<file path="config.mk">
export PLATFORM = ihp-sg13g2
export DESIGN_NAME = tube_display_sched
export DESIGN_NICKNAME = d
export VERILOG_FILES = /design/src/rtl/tube_display_sched.sv
export SDC_FILE = /design/constraint.sdc
export NUM_CORES = 1
export LEC_CHECK = 0
export BUFFER_PORTS_ARGS = -buffer_cell sg13g2_buf_2
export CAP_MARGIN = 0
export CORE_ASPECT_RATIO = 1.4
export CORE_MARGIN = 20
export CORE_UTILIZATION = 50
export CTS_CLUSTER_DIAMETER = 150
export DETAILED_ROUTE_END_ITERATION = 6
export PLACE_DENSITY = 0.69
export SLEW_MARGIN = 20
export SYNTH_ARGS = -nofsm -noshare
export SYNTH_HDL_FRONTEND = slang
export SYNTH_SLANG_ARGS = --single-unit
</file>
<file path="constraint.sdc">
create_clock -name clk -period 2.46 [get_ports clk]
set_input_delay 0.246 -clock clk [delete_from_list [all_inputs] [get_ports clk]]
set_output_delay 0.246 -clock clk [all_outputs]
set_load 0.05 [all_outputs]
</file>
<file path="src/rtl/tube_display_sched.sv">
// tube_display_sched
//
// Shares the 4-digit tube display between an always-present base source and
// two timed message channels. Channel 2 preempts channel 1, and channel 1
// preempts the base. Each accepted message stays on the display for
// HOLD_CYCLES displayed cycles. A preempted channel 1 keeps its remaining
// count and resumes when channel 2 finishes. Each digit can blink.
//
// Ports
//   clk          system clock
//   rst_n        asynchronous active-low reset
//   base_digits  base digits; [3:0]->in1, [7:4]->in2, [11:8]->in3, [15:12]->in4
//   base_dp      base decimal points; bit i -> dp[i]
//   base_blink   per-digit blink enable for the base
//   msg_valid    per-channel request; bit k = channel k+1
//   msg_ready    per-channel slot empty
//   msg_digits   channel k digits in [16k+15:16k], same mapping as base_digits
//   msg_dp       channel k decimal points in [4k+3:4k]
//   msg_blink    channel k blink enables in [4k+3:4k]
//   msg_cancel   per-channel cancel; ignored when the slot is empty
//   in1..in4     registered digit codes to the display driver
//   dp           registered decimal points to the display driver
//   active_src   registered source on the outputs: 0 base, 1 ch1, 2 ch2
module tube_display_sched #(
  parameter int          HOLD_W      = 28,
  parameter int          HOLD_CYCLES = 100_000_000,
  parameter int          BLINK_W     = 24,
  parameter logic [3:0]  BLANK_CODE  = 4'hF
) (
  input  logic        clk,
  input  logic        rst_n,
  input  logic [15:0] base_digits,
  input  logic [3:0]  base_dp,
  input  logic [3:0]  base_blink,
  input  logic [1:0]  msg_valid,
  output logic [1:0]  msg_ready,
  input  logic [31:0] msg_digits,
  input  logic [7:0]  msg_dp,
  input  logic [7:0]  msg_blink,
  input  logic [1:0]  msg_cancel,
  output logic [3:0]  in1,
  output logic [3:0]  in2,
  output logic [3:0]  in3,
  output logic [3:0]  in4,
  output logic [3:0]  dp,
  output logic [1:0]  active_src
);

  // The timer holds the number of displayed cycles still owed after the
  // current one, so a slot is cleared at the edge where it reads zero.
  localparam logic [HOLD_W-1:0] HOLD_LOAD = HOLD_W'(HOLD_CYCLES - 1);

  // Per-channel slot state
  logic [1:0]             full_q,   full_d;
  logic [1:0][HOLD_W-1:0] timer_q,  timer_d;
  logic [1:0][15:0]       digits_q, digits_d;
  logic [1:0][3:0]        sdp_q,    sdp_d;
  logic [1:0][3:0]        blink_q,  blink_d;

  // Free-running blink counter; its MSB is the blink phase
  logic [BLINK_W-1:0]     blink_cnt_q, blink_cnt_d;

  // Output registers
  logic [15:0]            out_digits_q, out_digits_d;
  logic [3:0]             out_dp_q,     out_dp_d;
  logic [1:0]             src_q,        src_d;

  // Selection and blink-masked source, all from current slot state
  logic [1:0]             sel;
  logic [15:0]            src_digits;
  logic [3:0]             src_dp;
  logic [3:0]             src_blink;
  logic                   blink_phase;

  always_comb begin
    sel         = 2'd0;
    src_digits  = base_digits;
    src_dp      = base_dp;
    src_blink   = base_blink;
    blink_phase = blink_cnt_q[BLINK_W-1];

    if (full_q[1]) begin
      sel        = 2'd2;
      src_digits = digits_q[1];
      src_dp     = sdp_q[1];
      src_blink  = blink_q[1];
    end else if (full_q[0]) begin
      sel        = 2'd1;
      src_digits = digits_q[0];
      src_dp     = sdp_q[0];
      src_blink  = blink_q[0];
    end

    out_digits_d = src_digits;
    out_dp_d     = src_dp;
    for (int i = 0; i < 4; i++) begin
      if (blink_phase && src_blink[i]) begin
        out_digits_d[4*i +: 4] = BLANK_CODE;
        out_dp_d[i]            = 1'b0;
      end
    end
    src_d       = sel;
    blink_cnt_d = blink_cnt_q + BLINK_W'(1);
  end

  // Slot update. Accept only happens into an empty slot, so it can never
  // collide with cancel or expiry of the same slot.
  always_comb begin
    full_d   = full_q;
    timer_d  = timer_q;
    digits_d = digits_q;
    sdp_d    = sdp_q;
    blink_d  = blink_q;

    for (int k = 0; k < 2; k++) begin
      if (full_q[k]) begin
        if (msg_cancel[k]) begin
          full_d[k] = 1'b0;
        end else if (sel == 2'(k + 1)) begin
          // Only the channel on display consumes its hold time
          if (timer_q[k] == '0) begin
            full_d[k] = 1'b0;
          end else begin
            timer_d[k] = timer_q[k] - HOLD_W'(1);
          end
        end
      end else if (msg_valid[k]) begin
        full_d[k]   = 1'b1;
        timer_d[k]  = HOLD_LOAD;
        digits_d[k] = msg_digits[16*k +: 16];
        sdp_d[k]    = msg_dp[4*k +: 4];
        blink_d[k]  = msg_blink[4*k +: 4];
      end
    end
  end

  always_ff @(posedge clk or negedge rst_n) begin
    if (!rst_n) begin
      full_q       <= '0;
      timer_q      <= '0;
      digits_q     <= '0;
      sdp_q        <= '0;
      blink_q      <= '0;
      blink_cnt_q  <= '0;
      out_digits_q <= {4{BLANK_CODE}};
      out_dp_q     <= '0;
      src_q        <= 2'd0;
    end else begin
      full_q       <= full_d;
      timer_q      <= timer_d;
      digits_q     <= digits_d;
      sdp_q        <= sdp_d;
      blink_q      <= blink_d;
      blink_cnt_q  <= blink_cnt_d;
      out_digits_q <= out_digits_d;
      out_dp_q     <= out_dp_d;
      src_q        <= src_d;
    end
  end

  assign msg_ready  = ~full_q;
  assign in1        = out_digits_q[3:0];
  assign in2        = out_digits_q[7:4];
  assign in3        = out_digits_q[11:8];
  assign in4        = out_digits_q[15:12];
  assign dp         = out_dp_q;
  assign active_src = src_q;

endmodule

</file>
==> results of run 1 <==
worst reg2reg max path, stage by stage (launching register included):
cell and delay (ns):
dfrbpq_1 0.21, nand4_1 0.29, nor3_2 0.27, nand3_1 0.28, nor3_1 0.26, nand3_1 0.15, xnor2_1 0.10
cell families after synthesis:
family,after synthesis
AOI/OAI and AO/OA,119
xor gates and xnor gates,31
buffers and inverters,82
DFF,152
muxes,84
and+or+nand+nor,214
flip-flops by register name, indices dropped and copies added (netlist names):
name          flops
dp                4
blink_cnt_q      24
sdp_q             8
blink_q           8
out_digits_q     16
timer_q          56
digits_q         32
full_q            2
active_src        2
cells in the mapped netlist, drive strengths merged:
library cell  instances  share of area, %
nand2                47               2.6
or3                   2              0.19
a22oi                12               1.0
and2                 14              0.97
nor2                 47               2.6
or2                   3              0.21
nand2b                9              0.63
dfrbpq              152                57
nor3                 22               1.7
nand3                27               1.9
xnor2                19               2.1
o21ai                39               2.7
nor4                 10              0.92
a21oi                52               3.7
a21o                 10              0.97
nand4                12               1.0
a221oi                6              0.67
and4                  5              0.56
and3                  7              0.68
mux2                 84                12
or4                   1              0.11
nand3b                4              0.39
nor2b                 4              0.31
inv                  47               2.0
buf                  35               2.1
xor2                 12               1.3
layer usage:
metal,share of wire [%],vias to the layer above,global-route usage (%)
Metal1,-,2855,-
Metal2,57,2579,23.4
Metal3,39,161,12.0
Metal4,3.7,0,0.0546
Metal5,0,-,0
power breakdown:
group | internal (mW) | switching, mW | total (mW)
clock | 1.93 | 0.834 | 2.77
combinational | 0.362 | 0.498 | 0.859
sequential | 3.67 | 0.135 | 3.80
total | 5.97 | 1.47 | 7.43
layout make-up:
class / count / area, um^2 / area share [%]
Timing Repair Buffer: 160 / 1350 / 8.59
Inverter: 47 / 256 / 1.63
Clock inverter: 8 / 43.5 / 0.278
Clock buffer: 49 / 1500 / 9.59
Multi-Input combinational cell: 448 / 5080 / 32.4
Sequential cell: 152 / 7450 / 47.5
path summary, 6_finish.rpt:
path                                start         endpoint  slack [ns]  cells past startpoint
setup / recovery           blink_cnt_q[1]  blink_cnt_q[23]        0.78                      6
hold / removal                  msg_dp[4]         sdp_q[4]        0.07                      2
setup reg to reg           blink_cnt_q[1]  blink_cnt_q[23]        0.78                      6
hold reg to reg               timer_q[27]      timer_q[27]        0.27                      2
max in group asynchronous           rst_n      timer_q[17]        1.61                      4
min in group asynchronous           rst_n      timer_q[54]        0.27                      2
per-stage QoR:
stage / worst slack [ns] / cell area [um^2] / hold WS, ns
final: 0.780 / 15700 / 0.0715
after detailed placement: 0.809 / 14100 / 0.265
after global placement: 0.839 / 14100 / 0.260
after floorplan: 1.11 / 13100 / 0.191
after CTS: 0.758 / 15700 / 0.0495
after global routing: 0.618 / 15700 / 0.0485
==> metrics.txt, run 1 <==
Fin. Hold Viols 0; first-pass GRT wire length 39,800 um; Crit path top cell by count nand3_1; RSZ-0062 raised after global routing no; post-synthesis register bit count 152; GRT Util Overall 8.53%; Slew headroom 81.3%; # rows 49; DP HPWL 19,900 um; nets@finish 936; Seq/Total Area, Yosys 57.0%; Reg clk slew, reported paths 0.03 ns; largest family of logic cells by synthesized area simple AND/OR/NAND/NOR gates; family with the most delay on the worst path simple AND/OR/NAND/NOR gates; worst hold path class in2reg; Cells after Synth 682; CP max FO 6; critical path endpoint category flip-flop; status complete, but fails checks; fin crit share 68.3%; Layout Utilization 62.1%; die height approximately 230 um; initial DRC count 262; DRC 0; Syn. warnings 1; dpl cells 807; Core Area 25,200 um^2; final WL 25,800 um; Die X 177 um; Slowest cell on crit path nand4_1; TritonCTS clock tree built; total I/O pin count 102; P per Cell Area 474 nW/um^2; Syn Nets 760; clk sinks 152; post-synthesis compound-gate area fraction 9.00%; Metal3 wire length 10,000 um; Tapcells 0; initial core utilization 51.7%; Yosys cell types 33; Num CTS Buffers just under 50; worst path arrival time about 1.9 ns; Routability Congestion around 0.5; Die ar. 40,800 um^2; Simple-Gate Fraction of Synth Area 14.8%; n_diodes 0; xor/xnor share of the synthesized area 3.45%; area grow syn2layout 20.0%; critical path class reg2reg; # setup viols final 0; IO Port Bufs 101; CP Buf/Inv Count 0; Hold Buf Count CTS 0; total power draw 7.43 mW; Max stage delay on crit path 0.29 ns; Clock Skew 0.00558 ns; leading cell types in the layout, fill and taps excluded dfrbpq_1 (152), buf_2 (102), mux2_1 (84), buf_1 (58), inv_1 (55); clock root cell buf_8; mapped cell area 13,100 um^2; Syn Area/Cell 19.2 um^2; worst-margin pin slew between 0.4 and 0.5 ns; Max Fclk 595 MHz; Metal4 Wirelength 963 um; Critical Path Start Type flip-flop; post-cts resize count 0; clk buf depth 3; largest net degree at the start of global routing 17; DRT antenna net count 0; multiplexer share of the synthesized area 11.7%; Routed wire per std cell 29.8 um; # fillers 1,235; WP data required 2.70 ns; fraction of layout cells with a size suffix above 1 18.3%; Cell Count, Final, Fillers Out 864; antenna violations before repair 0; max-cap violation count 0; TNS Setup 0 ns; First-pass DRT Iterations 5; Slew Limit Fails 0; Vias around 5,600; Final min period 1.68 ns; failing checks max-fanout violations; pins over their fanout limit 1; Post-CTS Setup Inserts 0; critical path cell sequence nand4_1 -> nor3_2 -> nand3_1 -> nor3_1 -> nand3_1 -> xnor2_1; Metal2 Wirelength 14,800 um; VDD IR-drop max 4.91 mV; Worst-Skew Late Latency 0.36 ns; number of global-route vias before repair around 5,700; Via-to-Cell Ratio 6.48; most common cell after layout, fill and taps aside dfrbpq_1; grt ovf 0; P_leak between 700 and 800 nW; H-tree Lvls 5
(Power assumes the default switching activity.)
==> run 2: changes to the inputs <==
--- a/config.mk
+++ b/config.mk
@@ -12,7 +12,7 @@
 export CORE_UTILIZATION = 50
 export CTS_CLUSTER_DIAMETER = 150
 export DETAILED_ROUTE_END_ITERATION = 6
-export PLACE_DENSITY = 0.69
+export PLACE_DENSITY = 0.72
 export SLEW_MARGIN = 20
 export SYNTH_ARGS = -nofsm -noshare
 export SYNTH_HDL_FRONTEND = slang
==> constraint.sdc (replaced) <==
create_clock -name clk -period 1.4 [get_ports clk]
set_input_delay 0.14 -clock clk [delete_from_list [all_inputs] [get_ports clk]]
set_output_delay 0.14 -clock clk [all_outputs]
set_load 0.05 [all_outputs]
==> metrics.txt, run 2 (synthesis results as in run 1) <==
status complete, but fails checks; Reg with most FFs timer_q; Tapcells 0; sequential share of power 50.1%; initial DRC count 415; most common cell after layout, fill and taps aside dfrbpq_1; clock root cell buf_8; GRT Util Overall 9.27%; Max Fclk 731 MHz; worst path arrival time 1.61 ns; max reg flops 56; antenna violations before repair 0; pins over their fanout limit 1; n_diodes 0; worst-margin pin slew 0.303 ns; Cell Count, Final, Fillers Out 977; Setup WS post-layout 0.0312 ns; clk buf depth 3; failing checks max-fanout violations; total I/O pin count 102; Post-Place Setup Slack 0.0154 ns; Num CTS Buffers 49; Die X 177 um; First-pass DRT Iterations 5; leading cell types in the layout, fill and taps excluded dfrbpq_1 (152), buf_2 (128), buf_1 (90), mux2_1 (84), inv_1 (54); first-pass GRT wire length approximately 43,000 um; Sw Ratio 20.2%; Hold Slack roughly 0.018 ns; largest net degree at the start of global routing 17; clk sinks 152; max-cap violation count 0; Core Area 25,200 um^2; Critical Path Start Type flip-flop; Comb power frac 13.2%; nets@finish 1,049; IO Port Bufs 101; Slew Limit Fails 0; # setup viols final 0; Int Pwr 10.6 mW; P per Cell Area a little under 800 nW/um^2; final WL 28,200 um; dpl cells between 800 and 900; area grow syn2layout 31.3%; die height 231 um; clock network power share a little under two fifths; CP max FO 7; Via-to-Cell Ratio approximately 6.4; Reg clk slew, reported paths roughly 0.03 ns; WP data required 1.64 ns; Slew headroom 87.9%; Fin. Hold Viols 0; DRC 0; Final min period 1.37 ns; critical path endpoint category flip-flop; Top Registers timer_q (56), digits_q (32), blink_cnt_q (24); Die ar. approximately 41,000 um^2; critical path class reg2reg; H-tree Lvls 5; DP HPWL 20,700 um; Clock Skew 0.00849 ns; # rows slightly below 50; fraction of layout cells with a size suffix above 1 21.0%; P_sw 2.69 mW; P_leak roughly 660 nW; fin crit share 97.8%; initial core utilization 51.7%; VDD IR-drop max 17.7 mV; TritonCTS clock tree built; grt ovf 0; Worst-Skew Late Latency ~0.37 ns; Vias 6,241; Routability Congestion about 0.50; DRT antenna net count 0; Routed wire per std cell 28.9 um; number of global-route vias before repair 6,222; worst hold path class in2reg
[run 2: changes by cell type in the layout (fill, tap and decap cells not counted), moves of 3 or more]
cell	delta
dlygate4sd3_1	+51
buf_1	+32
buf_2	+26
nor3_1	-5
nor3_2	+5
nor2_1	-4
nor2_2	+4
nor4_1	-4
nor4_2	+4
buf_4	+3
[run 2: worst paths after layout]
kind | startpoint | to | slack, ns | depth (start not counted)
setup / recovery | timer_q[7] | timer_q[15] | 0.03 | 7
min in group asynchronous | rst_n | timer_q[18] | 0.05 | 1
max in group asynchronous | rst_n | digits_q[10] | 0.81 | 3
hold reg to reg | blink_cnt_q[5] | blink_cnt_q[5] | 0.28 | 1
setup reg to reg | timer_q[7] | timer_q[15] | 0.03 | 7
hold / removal | base_dp[1] | dp[1] | 0.02 | 3
[run 2: what timing repair did]
| item | 4_1_cts | 5_1_grt |
|---|---|---|
| hold buffers | 51 | 0 |
| gates resized for setup | 2 | 16 |
| endpoints found under the setup margin | 2 | 37 |
| setup buffers | 0 | 6 |
| hold endpoints to repair | 51 | 0 |
| pin swaps | 0 | 6 |
[run 2: cell type report]
type                       instances  area, um^2
multi-input combinational        448        5180
clock buffer                      49        1500
timing repair buffer             273        2710
fill                            1081        8100
clock inverter                     8        43.5
inverter                          47         258
sequential                       152        7450
[run 2: per-stage QoR]
step	area, um^2	power [mW]	utilization [%]	setup TNS, ns
after detailed placement	14600	8.34	57.9	0
after CTS	17000	13.3	67.3	0
after global placement	14600	8.28	57.9	0
final	17100	13.3	67.9	0
after floorplan	13100	7.68	-	0
after global routing	17100	13.7	67.9	-0.470
[run 2: worst max-delay path, stage by stage, from the launching register on]
cell and delay [ns]:
dfrbpq_1 0.21, nor4_2 0.19, and4_1 0.21, nand3_1 0.16, a21oi_2 0.18, buf_1 0.13, a21o_1 0.10, o21ai_1 0.06
[run 2: layer usage]
| layer | vias to the layer above | share of wire, % | GRT usage (%) | wire, um |
|---|---|---|---|---|
| Metal2 | 2932 | 59 | 26.5 | 16600 |
| Metal4 | 5 | 4.3 | 0.120 | 1220 |
| Metal1 | 3085 | - | - | - |
| Metal3 | 219 | 37 | 12.1 | 10300 |
| Metal5 | - | 0.099 | 0 | 28 |
[run 2: power groups by stage]
stage,sequential (mW),combinational (mW),clock [mW]
finish,6.67,1.76,4.90
global route,6.71,1.89,5.11
CTS,6.66,1.74,4.89
detailed placement,6.70,1.64,0
global placement,6.68,1.60,0
floorplan,6.68,0.993,0
